===== src/rtl/codec_cfg_pkg.sv =====
// Shared types and codec configuration table
// for the I2C configuration sequencer.
package codec_cfg_pkg;

  typedef enum logic [2:0] {
    S_IDLE,
    S_LOAD,
    S_ISSUE,
    S_WAIT,
    S_CHECK,
    S_GAP,
    S_DONE,
    S_FAIL
  } state_t;

  localparam int ROM_DEPTH = 10;
  localparam logic [2:0] ACK_GOOD = 3'b111;

  // Word = {7-bit register address, 9-bit data}
  function automatic logic [15:0] rom_word(
    input int unsigned i
  );
    case (i)
      0: rom_word = {7'h0F, 9'h000}; // reset
      1: rom_word = {7'h00, 9'h017}; // left line in
      2: rom_word = {7'h01, 9'h017}; // right line in
      3: rom_word = {7'h02, 9'h079}; // headphone
      4: rom_word = {7'h04, 9'h012}; // analog path
      5: rom_word = {7'h05, 9'h000}; // digital path
      6: rom_word = {7'h06, 9'h000}; // power
      7: rom_word = {7'h07, 9'h042}; // format
      8: rom_word = {7'h08, 9'h000}; // sampling
      9: rom_word = {7'h09, 9'h001}; // active
      default: rom_word = 16'h0000;
    endcase
  endfunction

endpackage


===== src/rtl/i2c_config_sequencer_if.sv =====
// Sequencer <-> I2C register writer bundle.
// master = sequencer, slave = writer.
interface i2c_config_sequencer_if;
  logic        ignition;
  logic [15:0] mux_data;
  logic        finish_flag;
  logic [2:0]  ack;

  modport master (
    output ignition, mux_data,
    input  finish_flag, ack
  );

  modport slave (
    input  ignition, mux_data,
    output finish_flag, ack
  );
endinterface


===== src/rtl/codec_config_rom.sv =====
// Combinational codec configuration table;
// out-of-range index reads as zero.
module codec_config_rom
  import codec_cfg_pkg::*;
#(
  parameter int IW = 4
) (
  input  logic [IW-1:0] idx_i,
  output logic [15:0]   word_o
);

  // Table lookup with zero fill past the end
  always_comb begin
    word_o = 16'h0000;
    if (32'(idx_i) < ROM_DEPTH)
      word_o = rom_word(32'(idx_i));
  end

endmodule


===== src/rtl/i2c_config_sequencer.sv =====
// Walks the codec table, drives the I2C writer,
// retries NACK/timeout and reports done/fail.
module i2c_config_sequencer
  import codec_cfg_pkg::*;
#(
  parameter int NUM_REGS       = 10,
  parameter int MAX_RETRY      = 3,
  parameter int GAP_CYCLES     = 50000,
  parameter int TIMEOUT_CYCLES = 2000000,
  parameter bit AUTO_START     = 1'b1,
  localparam int IW =
    (NUM_REGS > 1) ? $clog2(NUM_REGS) : 1,
  localparam int RW =
    (MAX_RETRY > 0) ? $clog2(MAX_RETRY + 1) : 1
) (
  input  logic clk,
  input  logic irstn,
  input  logic start,
  i2c_config_sequencer_if.master wr,
  output logic          busy,
  output logic          done,
  output logic          error,
  output logic [IW-1:0] reg_index,
  output logic [RW-1:0] retry_cnt
);

  localparam int TW =
    (TIMEOUT_CYCLES > 2) ? $clog2(TIMEOUT_CYCLES) : 1;
  localparam int GW =
    (GAP_CYCLES > 2) ? $clog2(GAP_CYCLES) : 1;

  localparam logic [TW-1:0] TMO_LAST =
    TW'(TIMEOUT_CYCLES - 1);
  localparam logic [GW-1:0] GAP_LAST =
    GW'(GAP_CYCLES - 1);
  localparam logic [IW-1:0] IDX_LAST =
    IW'(NUM_REGS - 1);
  localparam logic [RW-1:0] RTY_LAST =
    RW'(MAX_RETRY);

  state_t        state_q;
  logic          ign_q;
  logic [15:0]   mux_q;
  logic [IW-1:0] idx_q;
  logic [RW-1:0] rty_q;
  logic [TW-1:0] tmo_q;
  logic [GW-1:0] gap_q;
  logic          fin_q;
  logic          force_q;
  logic [15:0]   rom_w;
  logic          pass;

  codec_config_rom #(.IW(IW)) u_rom (
    .idx_i  (idx_q),
    .word_o (rom_w)
  );

  assign pass = (wr.ack == ACK_GOOD) && !force_q;

  // Sequencer FSM with registered writer outputs
  always_ff @(posedge clk or negedge irstn) begin
    if (!irstn) begin
      state_q <= S_IDLE;
      ign_q   <= 1'b0;
      mux_q   <= 16'h0000;
      idx_q   <= '0;
      rty_q   <= '0;
      tmo_q   <= '0;
      gap_q   <= '0;
      fin_q   <= 1'b0;
      force_q <= 1'b0;
    end else begin
      fin_q <= wr.finish_flag;
      case (state_q)
        S_IDLE: begin
          if (start || AUTO_START) begin
            idx_q   <= '0;
            rty_q   <= '0;
            state_q <= S_LOAD;
          end
        end
        S_LOAD: begin
          mux_q   <= rom_w;
          state_q <= S_ISSUE;
        end
        S_ISSUE: begin
          ign_q   <= 1'b1;
          tmo_q   <= '0;
          force_q <= 1'b0;
          state_q <= S_WAIT;
        end
        S_WAIT: begin
          if (tmo_q != '1)
            tmo_q <= tmo_q + TW'(1);
          if (wr.finish_flag && !fin_q) begin
            ign_q   <= 1'b0;
            state_q <= S_CHECK;
          end else if (tmo_q == TMO_LAST) begin
            ign_q   <= 1'b0;
            force_q <= 1'b1;
            state_q <= S_CHECK;
          end
        end
        S_CHECK: begin
          gap_q <= '0;
          if (pass) begin
            if (idx_q == IDX_LAST) begin
              state_q <= S_DONE;
            end else begin
              idx_q   <= idx_q + IW'(1);
              rty_q   <= '0;
              state_q <= S_GAP;
            end
          end else if (rty_q == RTY_LAST) begin
            state_q <= S_FAIL;
          end else begin
            rty_q   <= rty_q + RW'(1);
            state_q <= S_GAP;
          end
        end
        S_GAP: begin
          if (gap_q == GAP_LAST)
            state_q <= S_LOAD;
          else
            gap_q <= gap_q + GW'(1);
        end
        S_DONE, S_FAIL: begin
          if (start) begin
            idx_q   <= '0;
            rty_q   <= '0;
            state_q <= S_LOAD;
          end
        end
      endcase
    end
  end

  assign wr.ignition = ign_q;
  assign wr.mux_data = mux_q;
  assign reg_index   = idx_q;
  assign retry_cnt   = rty_q;
  assign done        = (state_q == S_DONE);
  assign error       = (state_q == S_FAIL);
  assign busy        = !(state_q inside
                         {S_IDLE, S_DONE, S_FAIL});

endmodule


===== src/flat_wrapper.sv =====
// flat-port wrapper written by rule: the top's interface ports become plain ports
module i2c_config_sequencer_flat import codec_cfg_pkg::*;
#(
  parameter int NUM_REGS       = 10,
  parameter int MAX_RETRY      = 3,
  parameter int GAP_CYCLES     = 50000,
  parameter int TIMEOUT_CYCLES = 2000000,
  parameter bit AUTO_START     = 1'b1,
  localparam int IW =
    (NUM_REGS > 1) ? $clog2(NUM_REGS) : 1,
  localparam int RW =
    (MAX_RETRY > 0) ? $clog2(MAX_RETRY + 1) : 1
)
  (clk, irstn, start, busy, done, error, reg_index, retry_cnt, wr_ignition, wr_mux_data, wr_finish_flag, wr_ack);
  i2c_config_sequencer_if wr_i ();
  input  logic clk;
  input  logic irstn;
  input  logic start;
  output logic busy;
  output logic done;
  output logic error;
  output logic [IW-1:0] reg_index;
  output logic [RW-1:0] retry_cnt;
  output wire logic [$bits(wr_i.ignition)-1:0] wr_ignition;
  output wire logic [$bits(wr_i.mux_data)-1:0] wr_mux_data;
  input wire logic [$bits(wr_i.finish_flag)-1:0] wr_finish_flag;
  input wire logic [$bits(wr_i.ack)-1:0] wr_ack;
  assign wr_ignition = wr_i.ignition;
  assign wr_mux_data = wr_i.mux_data;
  assign wr_i.finish_flag = wr_finish_flag;
  assign wr_i.ack = wr_ack;
  i2c_config_sequencer #(.NUM_REGS(NUM_REGS), .MAX_RETRY(MAX_RETRY), .GAP_CYCLES(GAP_CYCLES), .TIMEOUT_CYCLES(TIMEOUT_CYCLES), .AUTO_START(AUTO_START)) u_core (.clk(clk), .irstn(irstn), .start(start), .wr(wr_i), .busy(busy), .done(done), .error(error), .reg_index(reg_index), .retry_cnt(retry_cnt));
endmodule

===== config.mk =====
export PLATFORM = asap7
export DESIGN_NAME = i2c_config_sequencer_flat
export DESIGN_NICKNAME = d
export VERILOG_FILES = /design/src/rtl/codec_cfg_pkg.sv /design/src/rtl/i2c_config_sequencer_if.sv /design/src/rtl/codec_config_rom.sv /design/src/rtl/i2c_config_sequencer.sv /design/src/flat_wrapper.sv
export SDC_FILE = /design/constraint.sdc
export NUM_CORES = 1
export LEC_CHECK = 0
export BUFFER_PORTS_ARGS = -buffer_cell BUFx2_ASAP7_75t_R
export CAP_MARGIN = 40
export CORE_UTILIZATION = 55
export CORNER = WC
export DETAILED_ROUTE_END_ITERATION = 10
export HOLD_SLACK_MARGIN = 3.0
export MAX_ROUTING_LAYER = M5
export PLACE_DENSITY = 0.82
export SYNTH_ARGS = -nofsm -noshare
export SYNTH_HDL_FRONTEND = slang
export SYNTH_SLANG_ARGS = --single-unit

===== constraint.sdc =====
# times in ps, capacitances in fF
create_clock -name clk -period 620 [get_ports clk]
set_input_delay 93 -clock clk [delete_from_list [all_inputs] [get_ports clk]]
set_output_delay 93 -clock clk [all_outputs]
set_load 1 [all_outputs]

Word level (Yosys, flattened, before mapping)
Memory sizes are Yosys's and may differ from the RTL's.
Index checks and enable logic that the tools add are counted.
{"block": "op_classes", "n_div": 0, "bitwise": 0, "shift": 0, "n_mux": 28, "magnitude_cmp": 1, "addsub": 4, "n_mul": 0, "eq_ne": 24, "reduce_logical": 18}
{"cell": "$pmux W21 S2", "count": 1}
{"cell": "$mux W16", "count": 2}
{"cell": "$pmux W16 S2", "count": 1}
{"cell": "$add A21 B1 Y21 const B", "count": 1}
{"cell": "$eq A21 B21 Y1 const B", "count": 1}
{"cell": "$mux W21", "count": 1}
{"cell": "$ne A21 B21 Y1 const B", "count": 1}
{"cell": "$pmux W3 S7", "count": 1}
{"cell": "$add A16 B1 Y16 const B", "count": 1}
{"cell": "$eq A16 B16 Y1 const B", "count": 1}
{"cell": "$eq A3 B3 Y1 const B", "count": 5}
{"cell": "$mux W3", "count": 5}
{"cell": "$mux W2", "count": 6}
{"cell": "$mux W4", "count": 3}
{"cell": "$pmux W4 S3", "count": 1}
{"cell": "$ne A2 B1 Y1 const B", "count": 4}
{"cell": "$ne A2 B2 Y1 const B", "count": 4}
{"cell": "$reduce_and A4 Y1", "count": 2}
{"cell": "$eq A3 B2 Y1 const B", "count": 2}
{"cell": "$pmux W2 S3", "count": 1}
{"cell": "$reduce_and A2 Y1", "count": 3}
{"cell": "$reduce_and A3 Y1", "count": 2}
{"cell": "$reduce_bool A3 Y1", "count": 2}
{"cell": "$add A4 B1 Y4 const B", "count": 1}
{"cell": "other kinds (15)", "count": 23}
{"block": "totals", "mem_bits_ro": 176, "memories": 1, "ramBits": 0, "input_bits": 7, "ff_bits": 65, "elab_cells": 85, "latch_bits": 0, "output_inout_bits": 26}
{"name": "(no name shown)", "words": 16, "width": 11, "rd": 1, "rd_clocked_by_memory_dff": 0, "write_ports": 0, "line_no": "codec_cfg_pkg.sv:23", "rtl": "case (i)"}

Depth between registers and ports, before layout
Gate-level depths: netlist of run 1.
{"block": "logic_depth", "word_depth": 4, "mapped_depth": 7, "depth_no_buf": 5}

Modules after synthesis
Synthesis of run 1 repeated with hierarchy kept, for this count alone.
{"block": "hier_totals", "hier_cells": 465, "hier_area_um2": 60.988}
{"mod": "i2c_config_sequencer", "n_inst": 1, "seq_area_each_um2": 24.640, "area_per_inst_um2": 57.256, "cells_each": 430}
{"mod": "codec_config_rom", "n_inst": 1, "seq_area_each_um2": 0.000, "area_per_inst_um2": 3.732, "cells_each": 35}

Worst setup path after synthesis of run 1
No wires, ideal clock.
{"block": "synth_path", "path_type": "register -> register", "start": "register u_core.tmo_q[0]", "end": "register u_core.tmo_q[19]", "required_ps": 586.8, "setup_ps": 33.2, "arrival_time_ps": 443.6, "stages_incl_launch_ff": 7, "n_path_buf": 1, "slack_ps": 143.2, "period_less_slack_ps": 476.8, "cell_sequence": "DFFASRHQNx1 > OR5x1 > BUFx6f > OR4x1 > OR5x1 > OAI21x1 > AND2x4"}
{"block": "synth_between", "elab_chain_len": 3, "word_cells_on_any_way": 6, "classes_between": "1 x add/sub; 2 x eq/ne; 2 x mux; 1 x reduce/logical"}
{"element": "from (decl)", "line_no": "i2c_config_sequencer.sv:46", "rtl": "logic [TW-1:0] tmo_q;"}
{"element": "from (signal assigned)", "line_no": "i2c_config_sequencer.sv:94", "rtl": "tmo_q <= tmo_q + TW'(1);"}
{"element": "$add A21 B1 Y21 / $ne A21 B21 Y1 (equally long branches)", "line_no": "i2c_config_sequencer.sv:94, i2c_config_sequencer.sv:93"}
{"element": "$mux W21 / $ne A2 B1 Y1 (equally long branches)"}
{"element": "$pmux W21 S2 / $reduce_and A2 Y1 (equally long branches)"}
Several ways; a longest one is shown, not always the timed one. The select of a mux whose other input is x is not followed.
A chain may end at the register's enable or synchronous reset.

Worst setup path after layout of run 1
{"block": "layout_path", "start": "register u_core.tmo_q[0]", "end": "register u_core.tmo_q[15]"}
The elaborated chain is that of the path after synthesis.

==> impl_metrics.ini, run 1 <==
[floorplan]
die_area_um2 = 142
boundaryPins = 33
core.rowCount = 36
coreArea_um2 = 96.1
start_util_pct = 56.2
die_h_um = 11.9
die_x_um = 11.9

[synth]
yosysWarnings = 1
synth_cell_types = 37
yosysSeqAreaShare_pct = 41.4
ys_ff_latch = 59
syn_area_um2 = 54.0
avgSynthCellArea_um2 = 0.134
async_reset_ff_share_pct = 100
synth_flop_cell = DFFASRHQNx1
netlist_instances = 402

[pwr]
peakVddDrop_v = 0.00263
leakage_nw = 611
p_total_uw = 302
switching_share_pct = 42.8
power_frac_clock_pct = 19.9
p_int_uw = 172
seqPwrFrac_pct = 31.9
switchingPower_uw = 129
power.density_nw_per_um2 = 4990
p_comb_share_pct = 48.2

[sta]
maxSlewViolCount = 0
fin_crit_ps = 541
final.setup_skew_ps = 10.7
finalSetupViolations = 0
relSlewSlack_pct = 32.4
max_freq_mhz = 1850
rsz0062_at_grt = no
setup_slack_ps = 78.7
worst_pin_slew_ps = 216
post-route-period-util_pct = 87.3
timing.setup.tns_ps = 0
hold_violations = 0

[place]
numPortBuffers = 27
place.gp.congestion = 0.602
dpl_cell_area_um2 = 59.0
dp_slack_ps = 94.3
dp_hpwl_um = 738

[route]
finalWirelength_um = 1000
first_iter_violations = 141
vias = 4046
firstDrtPassIters = 4
antenna_left = 0
post_drt_wl_per_cell_um = 1.81
drc = 0
routed_via_density = 7.28

[worst_setup_path]
r2r_slack_ps = 79
cp.required_ps = 677
critPathMaxStageDelay_ps = 122
end_kind = flip-flop
worstPathArrival_ps = 599
crit_type = flip-flop to flip-flop
cp-start-kind = flip-flop
critical_path.cell_chain = OR5x1 -> NOR3x1 -> AO21x1 -> OR4x2 -> AOI22x1
worst-path-max-fanout = 16
r2r-start = u_core.tmo_q[0]
timing.rr.end = u_core.tmo_q[15]
reg2reg_depth = 5
crit_slowest_cell = DFFASRHQNx1

[global_route]
grt_pass1_wl_um = 1670
grt_overflow_total = 0
grt_max_degree = 47
grt_pass1_vias = 3638
grt_usage_pct = 11.7

[final_layout]
final_util_pct = 63.0
drive_gt1_share_pct = 22.1
antenna_cells = 0
area_growth_pct = 12.1
stdcell_area_um2 = 60.5
nFillCells = 516
fin_nets = 487

[clocking]
cts_hold_buf = 1
cts_num_sinks = 59
cts_root_buffer = BUFx2
clk_transition_reported_paths_ps = 48
cts_resized = 0
cts_tree = done
ctsLongestPathBuffers = 2
numCtsBuffers = 9
clk_latency_ps = 95
h-tree-depth = 3
cts_setup_buffers = 0

[worst_hold_path]
hold_class = primary input to flip-flop
min_from = wr_finish_flag
hold_end = u_core.fin_q
hold_depth = 2

[outcome]
status = completed

[run]
max_cap_violations = 0
[cell families (layout without fill, tap and decap cells)]
kind of cell / Yosys count / after routing / share of synthesized area, %
other: 2 / 64 / 0.162
xor gates and xnor gates: 3 / 3 / 0.891
DFF: 59 / 59 / 41.4
buffers and inverters: 79 / 99 / 8.26
and+or+nand+nor: 141 / 141 / 25.3
AOI/OAI and AO/OA: 118 / 118 / 23.9
[worst max-delay path: cells and delay by family, from the launching register on]
family / cells / cell delay [ps]
compound gates: 2 / 128
flops: 1 / 122
simple gates: 3 / 251
[synth_stat cells, types with 2 or more instances]
library cell | number | area share [%]
AOI211x1 | 2 | 0.65
NOR2x1 | 17 | 2.8
AO32x1 | 3 | 0.65
NOR3x1 | 5 | 1.5
OR4x2 | 3 | 0.65
AO21x1 | 40 | 6.5
OR2x2 | 3 | 0.49
NAND2x1 | 11 | 1.8
AND4x1 | 12 | 2.3
OA21x2 | 18 | 3.4
AND5x1 | 5 | 1.1
OAI22x1 | 5 | 1.3
AND3x1 | 14 | 2.3
DFFASRHQNx1 | 59 | 41
INVx1 | 49 | 4.0
OR4x1 | 22 | 4.2
BUFx2 | 27 | 3.6
OA211x2 | 12 | 2.6
OR3x1 | 28 | 4.5
AND2x2 | 15 | 2.4
OAI21x1 | 14 | 3.0
XOR2x2 | 2 | 0.59
AOI21x1 | 15 | 3.2
AOI22x1 | 3 | 0.81
AO221x1 | 3 | 0.81
OR5x1 | 4 | 0.86
[layout by cell type (no fill, tap or decap), types with 3 or more instances in the layout]
cell and count:
NOR2x1 17, AND3x1 14, OR2x2 3, OR3x1 28
NOR3x1 5, AOI21x1 15, OAI22x1 5, AO21x1 40
OA21x2 18, OAI21x1 14, NAND2x1 11, INVx1 49
TIELOx1 5, BUFx2 43, AO221x1 3, AOI22x1 3
AO32x1 3, OR4x1 22, TIEHIx1 59, OR4x2 3
AND5x1 5, DFFASRHQNx1 59, AND4x1 12, OR5x1 4
AND2x2 15, OA211x2 12
[flip-flops by register name, summed over array words and instances, names as in the netlist]
signal	count
u_core.reg_index	4
u_core.tmo_q	21
u_core.force_q	1
u_core.fin_q	1
u_core.state_q	3
u_core.wr.ignition	1
u_core.gap_q	16
u_core.retry_cnt	2
u_core.wr.mux_data	10
[power groups by stage]
stage | logic [mW] | clock network, mW | registers [mW]
finish | 0.146 | 0.0602 | 0.0965
global route | 0.153 | 0.0639 | 0.0977
CTS | 0.145 | 0.0607 | 0.0963
detailed placement | 0.144 | 0 | 0.0984
global placement | 0.142 | 0 | 0.0979
floorplan | 0.129 | 0 | 0.0926
[how the worst max path moves through the flow]
| stage | from | endpoint | slack [ps] |
|---|---|---|---|
| global placement | u_core.tmo_q[0] | u_core.tmo_q[19] | 104 |
| detailed placement | u_core.tmo_q[0] | u_core.tmo_q[0] | 94 |
| finish | u_core.tmo_q[0] | u_core.tmo_q[15] | 79 |
| floorplan | u_core.tmo_q[0] | u_core.tmo_q[19] | 143 |
| global route | u_core.tmo_q[0] | u_core.tmo_q[15] | 68 |
| CTS | u_core.tmo_q[0] | u_core.tmo_q[15] | 88 |
[area by class of cell]
class	count	area, um2	area share, %
Tie cell	64	2.80	4.62
Timing Repair Buffer	35	2.57	4.24
Multi-Input combinational cell	262	27.1	44.7
Clock buffer	12	1.24	2.05
Clock inverter	3	0.233	0.385
Tap cell	72	2.10	3.47
Inverter	49	2.14	3.54
Sequential cell	59	22.4	36.9
[through the flow]
step / hold slack (ps) / cells
detailed placement: 83.2 / 540
finish: 23.3 / 556
global route: 17.3 / 556
global placement: 82.5 / 540
floorplan: 64.8 / 464
CTS: 23.0 / 556
[layer usage]
layer	wire length, um	global-route usage, %
M2	360	21.2
M3	499	18.1
M4	117	2.14
M5	27	2.61
M6	0	-
M7	0	-
Power figures use the tool's default switching activity.
==> inputs of run 2 (changes only) <==
--- a/config.mk
+++ b/config.mk
@@ -5,14 +5,14 @@
 export SDC_FILE = /design/constraint.sdc
 export NUM_CORES = 1
 export LEC_CHECK = 0
-export BUFFER_PORTS_ARGS = -buffer_cell BUFx2_ASAP7_75t_R
 export CAP_MARGIN = 40
 export CORE_UTILIZATION = 55
 export CORNER = WC
 export DETAILED_ROUTE_END_ITERATION = 10
+export DONT_BUFFER_PORTS = 1
 export HOLD_SLACK_MARGIN = 3.0
 export MAX_ROUTING_LAYER = M5
-export PLACE_DENSITY = 0.82
+export PLACE_DENSITY = 0.79
 export SYNTH_ARGS = -nofsm -noshare
 export SYNTH_HDL_FRONTEND = slang
 export SYNTH_SLANG_ARGS = --single-unit
==> run 2 against run 1 <==
Against the previous run: sequential share of layout area rose by 1.1 points; combinational power fell by 8%; count of clock-buffer cells in the layout rose by 1; largest cell class unchanged; cell area fell by 2.8%; core utilization fell by 1.8 points; worst hold slack got worse by 7.9 ps; register-to-register slack improved by 4 ps; clock skew fell by 0.30 ps; via count fell by 4.1%; first-iteration DRC count fell by 5.0%; critical path type unchanged.
==> impl_metrics.ini, run 2 (same netlist as run 1, synthesis figures left out) <==
[global_route]
grt_usage_pct = 11.8
top_usage_layer = M2
grt_overflow_total = 0
grt_use_m2_pct = 21.3
grtUsagem3_pct = 18.5
grt_pass1_wl_um = 1670
grt_max_degree = 60
m4_usage_pct = 2.20
grt_pass1_vias = 3587

[outcome]
status = completed

[pwr]
leakage_nw = 571
switching_share_pct = 43.7
switchingPower_uw = 126
p_comb_share_pct = 46.6
seqPwrFrac_pct = 33.4
peakVddDrop_v = 0.00242
p_total_uw = 288
power.density_nw_per_um2 = 4900
power_frac_clock_pct = 20.0
p_int_uw = 162

[worst_setup_path]
cp_num_buf_inv = 0
crit_slowest_cell = DFFASRHQNx1
crit_type = flip-flop to flip-flop
critPathMaxStageDelay_ps = 121
critical_path.cell_chain = OR5x1 -> NOR3x1 -> AO21x1 -> OR4x2 -> AOI22x1
cp_top_family = simple AND/OR/NAND/NOR gates
end_kind = flip-flop
worst-path-max-fanout = 16
cp-start-kind = flip-flop
worstPathArrival_ps = 596
cp.required_ps = 679

[clocking]
numCtsBuffers = 9
cts_root_buffer = BUFx2
clk_latency_ps = 96
ctsLongestPathBuffers = 2
h-tree-depth = 3
cts_num_sinks = 59
cts_tree = done
clk_transition_reported_paths_ps = 49

[route]
routed_via_density = 7.28
antenna_left = 0
first_iter_violations = 134
drc = 0
post_drt_wl_per_cell_um = 1.87
finalWirelength_um = 995
wl_m4_um = 113
m2_length_um = 358
wl_m3_um = 497
firstDrtPassIters = 4
vias = 3880

[sta]
max_freq_mhz = 1860
post-route-period-util_pct = 86.7
maxSlewViolCount = 0
fin_crit_ps = 538
finalSetupViolations = 0
rsz0062_at_grt = no
worst_pin_slew_ps = 194
relSlewSlack_pct = 39.3
final.setup_skew_ps = 10.4
timing.setup.tns_ps = 0
hold_violations = 0

[run]
max_cap_violations = 0

[place]
numPortBuffers = 0
dp_hpwl_um = 718
place.gp.congestion = 0.609

[floorplan]
die_area_um2 = 142
die_h_um = 11.9
start_util_pct = 56.2
boundaryPins = 33
die_x_um = 11.9
core.rowCount = 36
coreArea_um2 = 96.1

[final_layout]
fin_nets = 463
drive_gt1_share_pct = 18.2
largest_reg_flops = 21
area_growth_pct = 8.94
antenna_cells = 0
final_cell_mix = DFFASRHQNx1, TIEHIx1, INVx1
largest-register = u_core.tmo_q
final_util_pct = 61.2

[worst_hold_path]
hold_class = primary input to flip-flop
## run 2: cell types whose count changed in the layout (fill, tap and decap cells not counted)
cell and change:
BUFx3 -1, INVx4 +1, BUFx2 -22, BUFx8 +1
BUFx10 -1, INVx3 -1
## run 2: layer usage
metal | share of wire [%] | vias to the layer above
M7 | 0 | -
M3 | 50 | 258
M5 | 2.6 | 0
M6 | 0 | 0
M2 | 36 | 2117
M4 | 11 | 29
M1 | - | 1476
## run 2: worst paths after layout
check	slack, ps	from	cells past startpoint	endpoint
max in group asynchronous	537	irstn	2	u_core.gap_q[11]
min in group asynchronous	25	irstn	2	u_core.reg_index[1]
hold reg to reg	82	u_core.wr.mux_data[9]	1	u_core.wr.mux_data[9]
hold / removal	15	start	2	u_core.retry_cnt[1]
setup reg to reg	82	u_core.tmo_q[0]	5	u_core.tmo_q[15]
setup / recovery	82	u_core.tmo_q[0]	5	u_core.tmo_q[15]
## run 2: cell type report
cell class | instances | area, um2
Clock buffer | 13 | 1.18
Clock inverter | 3 | 0.248
Fill cell | 521 | 37.2
Inverter | 49 | 2.14
Multi-Input combinational cell | 262 | 27.1
Sequential cell | 59 | 22.4
Tap cell | 72 | 2.10
Tie cell | 64 | 2.80
Timing Repair Buffer | 11 | 0.904
## run 2: metrics by stage
stage          setup slack (ps)  cell area [um2]  std cells  hold WS (ps)
2_1_floorplan               143             56.7        464          64.8
3_3_place_gp                103             57.0        513          66.7
3_5_place_dp               94.3             57.0        513          66.9
4_1_cts                    89.5             58.8        533          13.7
5_1_grt                    67.9             58.8        533          11.3
6_report                   82.2             58.8        533          15.4
## run 2: power groups by stage
stage | Clock, mW | Combinational, mW | Sequential, mW
final | 0.0577 | 0.134 | 0.0963
after global routing | 0.0610 | 0.142 | 0.0976
after CTS | 0.0585 | 0.134 | 0.0963
after detailed placement | 0 | 0.132 | 0.0983
after global placement | 0 | 0.131 | 0.0978
after floorplan | 0 | 0.129 | 0.0926
## run 2: repair_timing
item / in CTS / in global routing
hold endpoints to repair: 60 / 0
setup buffers: 0 / 0
hold buffers: 4 / 0
## run 2: worst register-to-register path: cells and delay by family, from the launching register on
kind	cells	stage delay (ps)
AOI/OAI and AO/OA	2	129
and+or+nand+nor	3	253
DFF	1	121
